===== src/rtl/shift_pkg.sv =====
// Shared constants for the serial shift-register path: bit-order codes,
// FSM state encoding and the default word width.
package shift_pkg;

   localparam logic DIR_LSB_FIRST = 1'b0;
   localparam logic DIR_MSB_FIRST = 1'b1;

   localparam logic [0:0] ST_IDLE  = 1'b0;
   localparam logic [0:0] ST_SHIFT = 1'b1;

   localparam int DEFAULT_WIDTH = 4;

endpackage : shift_pkg


===== src/rtl/serial_deserializer_if.sv =====
// Bus bundle for the serial deserializer: serial input side, parallel
// output side and status.
//
// Handshake: a serial bit transfers on a rising edge where s_valid=1 (there is
// no backpressure on the serial side). A parallel word transfers on a rising
// edge where p_valid=1 and p_ready=1; p_data is held stable while p_valid=1 and
// p_ready=0, and p_valid never drops without a transfer (except on reset).
interface serial_deserializer_if
   import shift_pkg::*;
#(
   parameter int WIDTH = DEFAULT_WIDTH,
   parameter int CNT_W = $clog2(WIDTH)
);
   logic             s_valid;
   logic             s_data;
   logic             dir;
   logic             clear;
   logic             p_ready;
   logic [WIDTH-1:0] p_data;
   logic             p_valid;
   logic             busy;
   logic [CNT_W-1:0] bit_cnt;
   logic             overflow;
   logic [0:0]       fsm_state;

   // Producer/consumer side (drives the serial stream, consumes words)
   modport master (
      output s_valid, s_data, dir, clear, p_ready,
      input  p_data, p_valid, busy, bit_cnt, overflow, fsm_state
   );

   // Deserializer side
   modport slave (
      input  s_valid, s_data, dir, clear, p_ready,
      output p_data, p_valid, busy, bit_cnt, overflow, fsm_state
   );

endinterface : serial_deserializer_if


===== src/rtl/serial_deserializer_out_reg.sv =====
// One-word holding register with valid/ready output and sticky overflow.
// A load arriving while the held word is not being consumed is dropped.
module deser_out_reg
   import shift_pkg::*;
#(
   parameter int WIDTH = DEFAULT_WIDTH
) (
   input  logic             clk,
   input  logic             rst,
   input  logic             load_valid,
   input  logic [WIDTH-1:0] load_data,
   input  logic             p_ready,
   output logic [WIDTH-1:0] p_data,
   output logic             p_valid,
   output logic             overflow
);

   logic [WIDTH-1:0] p_data_q,   p_data_d;
   logic             p_valid_q,  p_valid_d;
   logic             overflow_q, overflow_d;
   logic             slot_free;

   // The slot can take a new word if empty or emptied on this same edge
   assign slot_free = !p_valid_q || p_ready;

   // Next-state for load / consume / drop
   always_comb begin
      p_data_d   = p_data_q;
      p_valid_d  = p_valid_q;
      overflow_d = overflow_q;
      if (load_valid && slot_free) begin
         p_data_d  = load_data;
         p_valid_d = 1'b1;
      end else if (p_valid_q && p_ready) begin
         p_valid_d = 1'b0;
      end
      if (load_valid && !slot_free) begin
         overflow_d = 1'b1;
      end
   end

   // State registers, synchronous active-low reset
   always_ff @(posedge clk) begin
      if (!rst) begin
         p_data_q   <= '0;
         p_valid_q  <= 1'b0;
         overflow_q <= 1'b0;
      end else begin
         p_data_q   <= p_data_d;
         p_valid_q  <= p_valid_d;
         overflow_q <= overflow_d;
      end
   end

   assign p_data   = p_data_q;
   assign p_valid  = p_valid_q;
   assign overflow = overflow_q;

endmodule : deser_out_reg


===== src/rtl/serial_deserializer.sv =====
// Serial-to-parallel receiver: shifts qualified serial bits into a WIDTH-bit
// word in the order latched at the first bit, and hands completed words to
// a one-word output holding register.
module serial_deserializer
   import shift_pkg::*;
#(
   parameter int WIDTH = DEFAULT_WIDTH,
   parameter int CNT_W = $clog2(WIDTH)
) (
   input  logic                 clk,
   input  logic                 rst,
   serial_deserializer_if.slave bus
);

   logic [WIDTH-1:0] sr_q,      sr_d;
   logic [CNT_W-1:0] bit_cnt_q, bit_cnt_d;
   logic [0:0]       state_q,   state_d;
   logic             dir_q,     dir_d;

   logic             eff_dir;
   logic             last_bit;
   logic             complete;
   logic [WIDTH-1:0] shifted;

   // The first bit of a word uses the live dir; later bits use the latched one
   assign eff_dir  = (state_q == ST_IDLE) ? bus.dir : dir_q;
   assign last_bit = (bit_cnt_q == CNT_W'(WIDTH - 1));
   assign complete = bus.s_valid && !bus.clear && last_bit;

   // Shift register with the incoming bit inserted per bit order
   always_comb begin
      shifted = sr_q;
      if (eff_dir == DIR_MSB_FIRST) begin
         shifted = {sr_q[WIDTH-2:0], bus.s_data};
      end else begin
         shifted = {bus.s_data, sr_q[WIDTH-1:1]};
      end
   end

   // Word-assembly FSM: clear aborts, accepted bits advance, last bit wraps
   always_comb begin
      sr_d      = sr_q;
      bit_cnt_d = bit_cnt_q;
      state_d   = state_q;
      dir_d     = dir_q;
      if (bus.clear) begin
         sr_d      = '0;
         bit_cnt_d = '0;
         state_d   = ST_IDLE;
      end else if (bus.s_valid) begin
         if (state_q == ST_IDLE) begin
            dir_d = bus.dir;
         end
         if (last_bit) begin
            sr_d      = '0;
            bit_cnt_d = '0;
            state_d   = ST_IDLE;
         end else begin
            sr_d      = shifted;
            bit_cnt_d = bit_cnt_q + CNT_W'(1);
            state_d   = ST_SHIFT;
         end
      end
   end

   // State registers, synchronous active-low reset
   always_ff @(posedge clk) begin
      if (!rst) begin
         sr_q      <= '0;
         bit_cnt_q <= '0;
         state_q   <= ST_IDLE;
         dir_q     <= DIR_LSB_FIRST;
      end else begin
         sr_q      <= sr_d;
         bit_cnt_q <= bit_cnt_d;
         state_q   <= state_d;
         dir_q     <= dir_d;
      end
   end

   deser_out_reg #(
      .WIDTH (WIDTH)
   ) u_out_reg (
      .clk        (clk),
      .rst        (rst),
      .load_valid (complete),
      .load_data  (shifted),
      .p_ready    (bus.p_ready),
      .p_data     (bus.p_data),
      .p_valid    (bus.p_valid),
      .overflow   (bus.overflow)
   );

   assign bus.busy      = (bit_cnt_q != '0);
   assign bus.bit_cnt   = bit_cnt_q;
   assign bus.fsm_state = state_q;

endmodule : serial_deserializer


===== src/flat_wrapper.sv =====
// flat-port wrapper written by rule: the top's interface ports become plain ports
module serial_deserializer_flat import shift_pkg::*;
#(
   parameter int WIDTH = DEFAULT_WIDTH,
   parameter int CNT_W = $clog2(WIDTH)
)
  (clk, rst, bus_s_valid, bus_s_data, bus_dir, bus_clear, bus_p_ready, bus_p_data, bus_p_valid, bus_busy, bus_bit_cnt, bus_overflow, bus_fsm_state);
  serial_deserializer_if #(.WIDTH(WIDTH), .CNT_W(CNT_W)) bus_i ();
  input  logic clk;
  input  logic rst;
  input wire logic [$bits(bus_i.s_valid)-1:0] bus_s_valid;
  input wire logic [$bits(bus_i.s_data)-1:0] bus_s_data;
  input wire logic [$bits(bus_i.dir)-1:0] bus_dir;
  input wire logic [$bits(bus_i.clear)-1:0] bus_clear;
  input wire logic [$bits(bus_i.p_ready)-1:0] bus_p_ready;
  output wire logic [$bits(bus_i.p_data)-1:0] bus_p_data;
  output wire logic [$bits(bus_i.p_valid)-1:0] bus_p_valid;
  output wire logic [$bits(bus_i.busy)-1:0] bus_busy;
  output wire logic [$bits(bus_i.bit_cnt)-1:0] bus_bit_cnt;
  output wire logic [$bits(bus_i.overflow)-1:0] bus_overflow;
  output wire logic [$bits(bus_i.fsm_state)-1:0] bus_fsm_state;
  assign bus_i.s_valid = bus_s_valid;
  assign bus_i.s_data = bus_s_data;
  assign bus_i.dir = bus_dir;
  assign bus_i.clear = bus_clear;
  assign bus_i.p_ready = bus_p_ready;
  assign bus_p_data = bus_i.p_data;
  assign bus_p_valid = bus_i.p_valid;
  assign bus_busy = bus_i.busy;
  assign bus_bit_cnt = bus_i.bit_cnt;
  assign bus_overflow = bus_i.overflow;
  assign bus_fsm_state = bus_i.fsm_state;
  serial_deserializer #(.WIDTH(WIDTH), .CNT_W(CNT_W)) u_core (.clk(clk), .rst(rst), .bus(bus_i));
endmodule

===== config.mk =====
export PLATFORM = asap7
export DESIGN_NAME = serial_deserializer_flat
export DESIGN_NICKNAME = d
export VERILOG_FILES = /design/src/rtl/shift_pkg.sv /design/src/rtl/serial_deserializer_if.sv /design/src/rtl/serial_deserializer_out_reg.sv /design/src/rtl/serial_deserializer.sv /design/src/flat_wrapper.sv
export SDC_FILE = /design/constraint.sdc
export NUM_CORES = 1
export LEC_CHECK = 0
export ABC_AREA = 1
export BUFFER_PORTS_ARGS = -buffer_cell BUFx2_ASAP7_75t_R
export CORE_UTILIZATION = 60
export CORNER = TC
export DETAILED_ROUTE_END_ITERATION = 8
export PLACE_DENSITY_LB_ADDON = 0.08
export SLEW_MARGIN = 20
export SYNTH_ARGS = -nofsm -noshare
export SYNTH_HDL_FRONTEND = slang
export SYNTH_SLANG_ARGS = --single-unit

===== constraint.sdc =====
# times in ps, capacitances in fF
create_clock -name clk -period 590 [get_ports clk]
set_clock_uncertainty 15 [all_clocks]
set_input_delay 59 -clock clk [delete_from_list [all_inputs] [get_ports clk]]
set_output_delay 59 -clock clk [all_outputs]
set_load 5 [all_outputs]

==> impl_metrics.json <==
{
  "end_kind": "output pin",
  "gp_congestion": 0.483,
  "synth_comb_area_leader": "compound AO/OA/AOI/OAI gates",
  "cp-start-kind": "register",
  "die-area_um2": 45.8,
  "grt_pass1_wl_um": 331,
  "drive_gt1_frac": 0.353,
  "rsz0062_at_grt": "false",
  "path_class": "reg2out",
  "yosysWarnings": 1,
  "placed_cells": 150,
  "areaGrowthSynthToFinish_pct": 12.7,
  "cp.required_ps": 516,
  "regArea_um2": 4.08,
  "routed_via_density": 5.56,
  "fill_cells": 123,
  "slew_viol_final": 0,
  "critPathMaxStageDelay_ps": 94,
  "synth-simple-area-share": 0.264,
  "ys_seq_area_frac": 0.300,
  "initialDrtViolationCount": 0,
  "die_x_um": 6.76,
  "maxCapViolations": 0,
  "synth.area.top_cells": "DFFHQNx1 30%, AOI21x1 14%, OAI21x1 14%",
  "drtPass1Iterations": 1,
  "grt_overflow_total": 0,
  "clkLatencyLatePin_ps": 42,
  "nets": 128,
  "start_util": 0.632,
  "ant_nets": 0,
  "hold_path_depth": 3,
  "synthFlopType": "DFFHQNx1",
  "power_per_cell_area_nw_per_um2": 3460,
  "reg2regPathDepth": 5,
  "timing.rr.start": "u_core.bus.fsm_state$_SDFFE_PP0P_",
  "yosysUniqueCellTypes": 21,
  "multi_input_area_um2": 7.93,
  "timing_worst_slew_pin_value_ps": 95.2,
  "rrSetupSlack_ps": 357,
  "cts.sinks": 14,
  "ir_drop_mv": 1.44,
  "core_area_um2": 21.6,
  "synth_area_um2": 13.6,
  "cpLargestDelayFamily": "flip-flops",
  "die_h_um": 6.76,
  "cp.depth": 2,
  "final-hold-violation-count": 0,
  "hold_path.class": "in2reg",
  "wl_per_cell_um": 1.24,
  "syn_nets": 112,
  "synth_compound_area_frac": 0.318,
  "hpwlAfterDp_um": 162,
  "cts_buffers": 3,
  "clock-root-buffer": "BUFx2",
  "syn-mean-instance-area_um2": 0.130,
  "timing.critical_path.buf_inv": 2,
  "clk_path_buf_depth": 2,
  "grt_max_degree": 10,
  "synthArstFlopShare": 0,
  "synth_top_area_frac": 0.300,
  "fin_crit_sh": 0.445,
  "period_minus_slack_ps": 262,
  "ctsHoldBuffers": 0,
  "p_leak_nw": 13.3,
  "final_cells": 153,
  "clkSlewWorstSetupHoldPaths_ps": 25,
  "rows": 17,
  "cts_tree": "done",
  "wirelength_um": 190,
  "synth_adder_area_share": 0,
  "crit_start": "u_core.bus.fsm_state$_SDFFE_PP0P_",
  "tns_ps": 0,
  "r2r_end": "u_core.u_out_reg.p_data[3]$_SDFFE_PN0P_",
  "htreeDepth": 1,
  "first_global_vias": 837,
  "crit_fanout": 6,
  "yosys.area.top_type": "DFFHQNx1",
  "setup_viol": 0,
  "synth_common_cells": "16 x AOI21x1, 16 x OAI21x1, 14 x DFFHQNx1, 14 x INVx1, 8 x NOR2x2",
  "synth_xor_area_frac": 0,
  "critical_path_arrival_ps": 188,
  "netlist_instances": 105,
  "ios": 17,
  "cp_cell_sequence": "INVx4 -> BUFx2",
  "grtUsageTotal": 0.0590,
  "ctsResizeCount": 0,
  "relSlewSlack": 0.703,
  "status": "completed",
  "critPathSlowestCell": "DFFHQNx1",
  "via_count": 851,
  "synth-seq-cells": 14,
  "num_antenna_cells": 0,
  "clock.fmax_mhz": 3810,
  "crit_end": "bus_fsm_state",
  "drc": 0,
  "port_buffers": 16,
  "postCtsSetupBuffers": 0
}
## final cells by class
type | count | area share
sequential | 14 | 0.266
timing repair buffer | 16 | 0.0760
inverter | 18 | 0.0627
clock buffer | 3 | 0.0142
multi-input combinational | 68 | 0.517
tap | 34 | 0.0646
## tightest hold or removal path, delay by kind of cell
kind,cells,cell delay (ps)
AOI/OAI and AO/OA,1,12
buffers and inverters,1,25
and+or+nand+nor,1,8
## placed cells by master (no fill, tap or decap)
cell type / Yosys / layout
AND3x1: 2 / 2
AO21x1: 1 / 1
AOI21x1: 16 / 16
AOI221x1: 1 / 1
BUFx2: 2 / 19
DFFHQNx1: 14 / 14
INVx1: 14 / 14
INVx2: 2 / 2
INVx4: 1 / 1
INVx8: 1 / 1
NAND2x1: 7 / 7
NAND2x2: 4 / 4
NAND3x1: 1 / 1
NOR2x1: 5 / 5
NOR2x2: 8 / 8
OA21x2: 3 / 3
OAI21x1: 16 / 16
OR2x4: 4 / 4
## sequential cells by signal, indices dropped and copies added, names as in the netlist
name	flops
u_core.sr_q	4
u_core.u_out_reg.p_data	4
u_core.u_out_reg.overflow	1
u_core.bus.bit_cnt	2
u_core.bus.fsm_state	1
u_core.u_out_reg.p_valid	1
u_core.dir_q	1
## routing by layer
metal / global-route usage / share of wire / routed length, µm / vias to the layer above
M1: - / - / - / 362
M5: 0.0256 / 0.053 / 10 / 0
M6: 0 / 0 / 0 / 0
M3: 0.108 / 0.48 / 91 / 33
M4: 0.0260 / 0.079 / 15 / 11
M7: 0 / 0 / 0 / -
M2: 0.130 / 0.38 / 72 / 445
## worst min-delay path by stage
| stage | from | to |
|---|---|---|
| after floorplan | u_core.bus.bit_cnt[1]$_SDFFE_PP0P_ | u_core.bus.bit_cnt[1]$_SDFFE_PP0P_ |
| after global placement | u_core.u_out_reg.overflow$_SDFFE_PN0P_ | u_core.u_out_reg.overflow$_SDFFE_PN0P_ |
| after detailed placement | u_core.u_out_reg.overflow$_SDFFE_PN0P_ | u_core.u_out_reg.overflow$_SDFFE_PN0P_ |
| after CTS | rst | u_core.u_out_reg.p_data[1]$_SDFFE_PN0P_ |
| after global routing | rst | u_core.u_out_reg.overflow$_SDFFE_PN0P_ |
| final | rst | u_core.u_out_reg.p_data[1]$_SDFFE_PN0P_ |
## logic make-up after synthesis
kind of cell    after synthesis
buf+inv                      23
compound gates               37
flops                        14
simple gates                 31
## report_power, final
| part | switching [mW] | internal, mW |
|---|---|---|
| clock network | 0.00867 | 0.00528 |
| logic | 0.00652 | 0.00310 |
| registers | 0.00100 | 0.0285 |
| total | 0.0162 | 0.0369 |
## per-stage QoR
step                      worst slack (ps)  cell area (µm²)  hold WS (ps)  total power [mW]  utilization
final                                  328             15.4          32.1            0.0531        0.712
after global routing                   321             15.4          31.6            0.0547        0.712
after CTS                              327             15.4          32.0            0.0533        0.712
after detailed placement               355             15.1          52.6            0.0404        0.702
after global placement                 358             15.1          52.1            0.0402        0.702
after floorplan                        388             13.6          55.1            0.0392            -
Note: power is estimated with default switching activity, not from simulation.
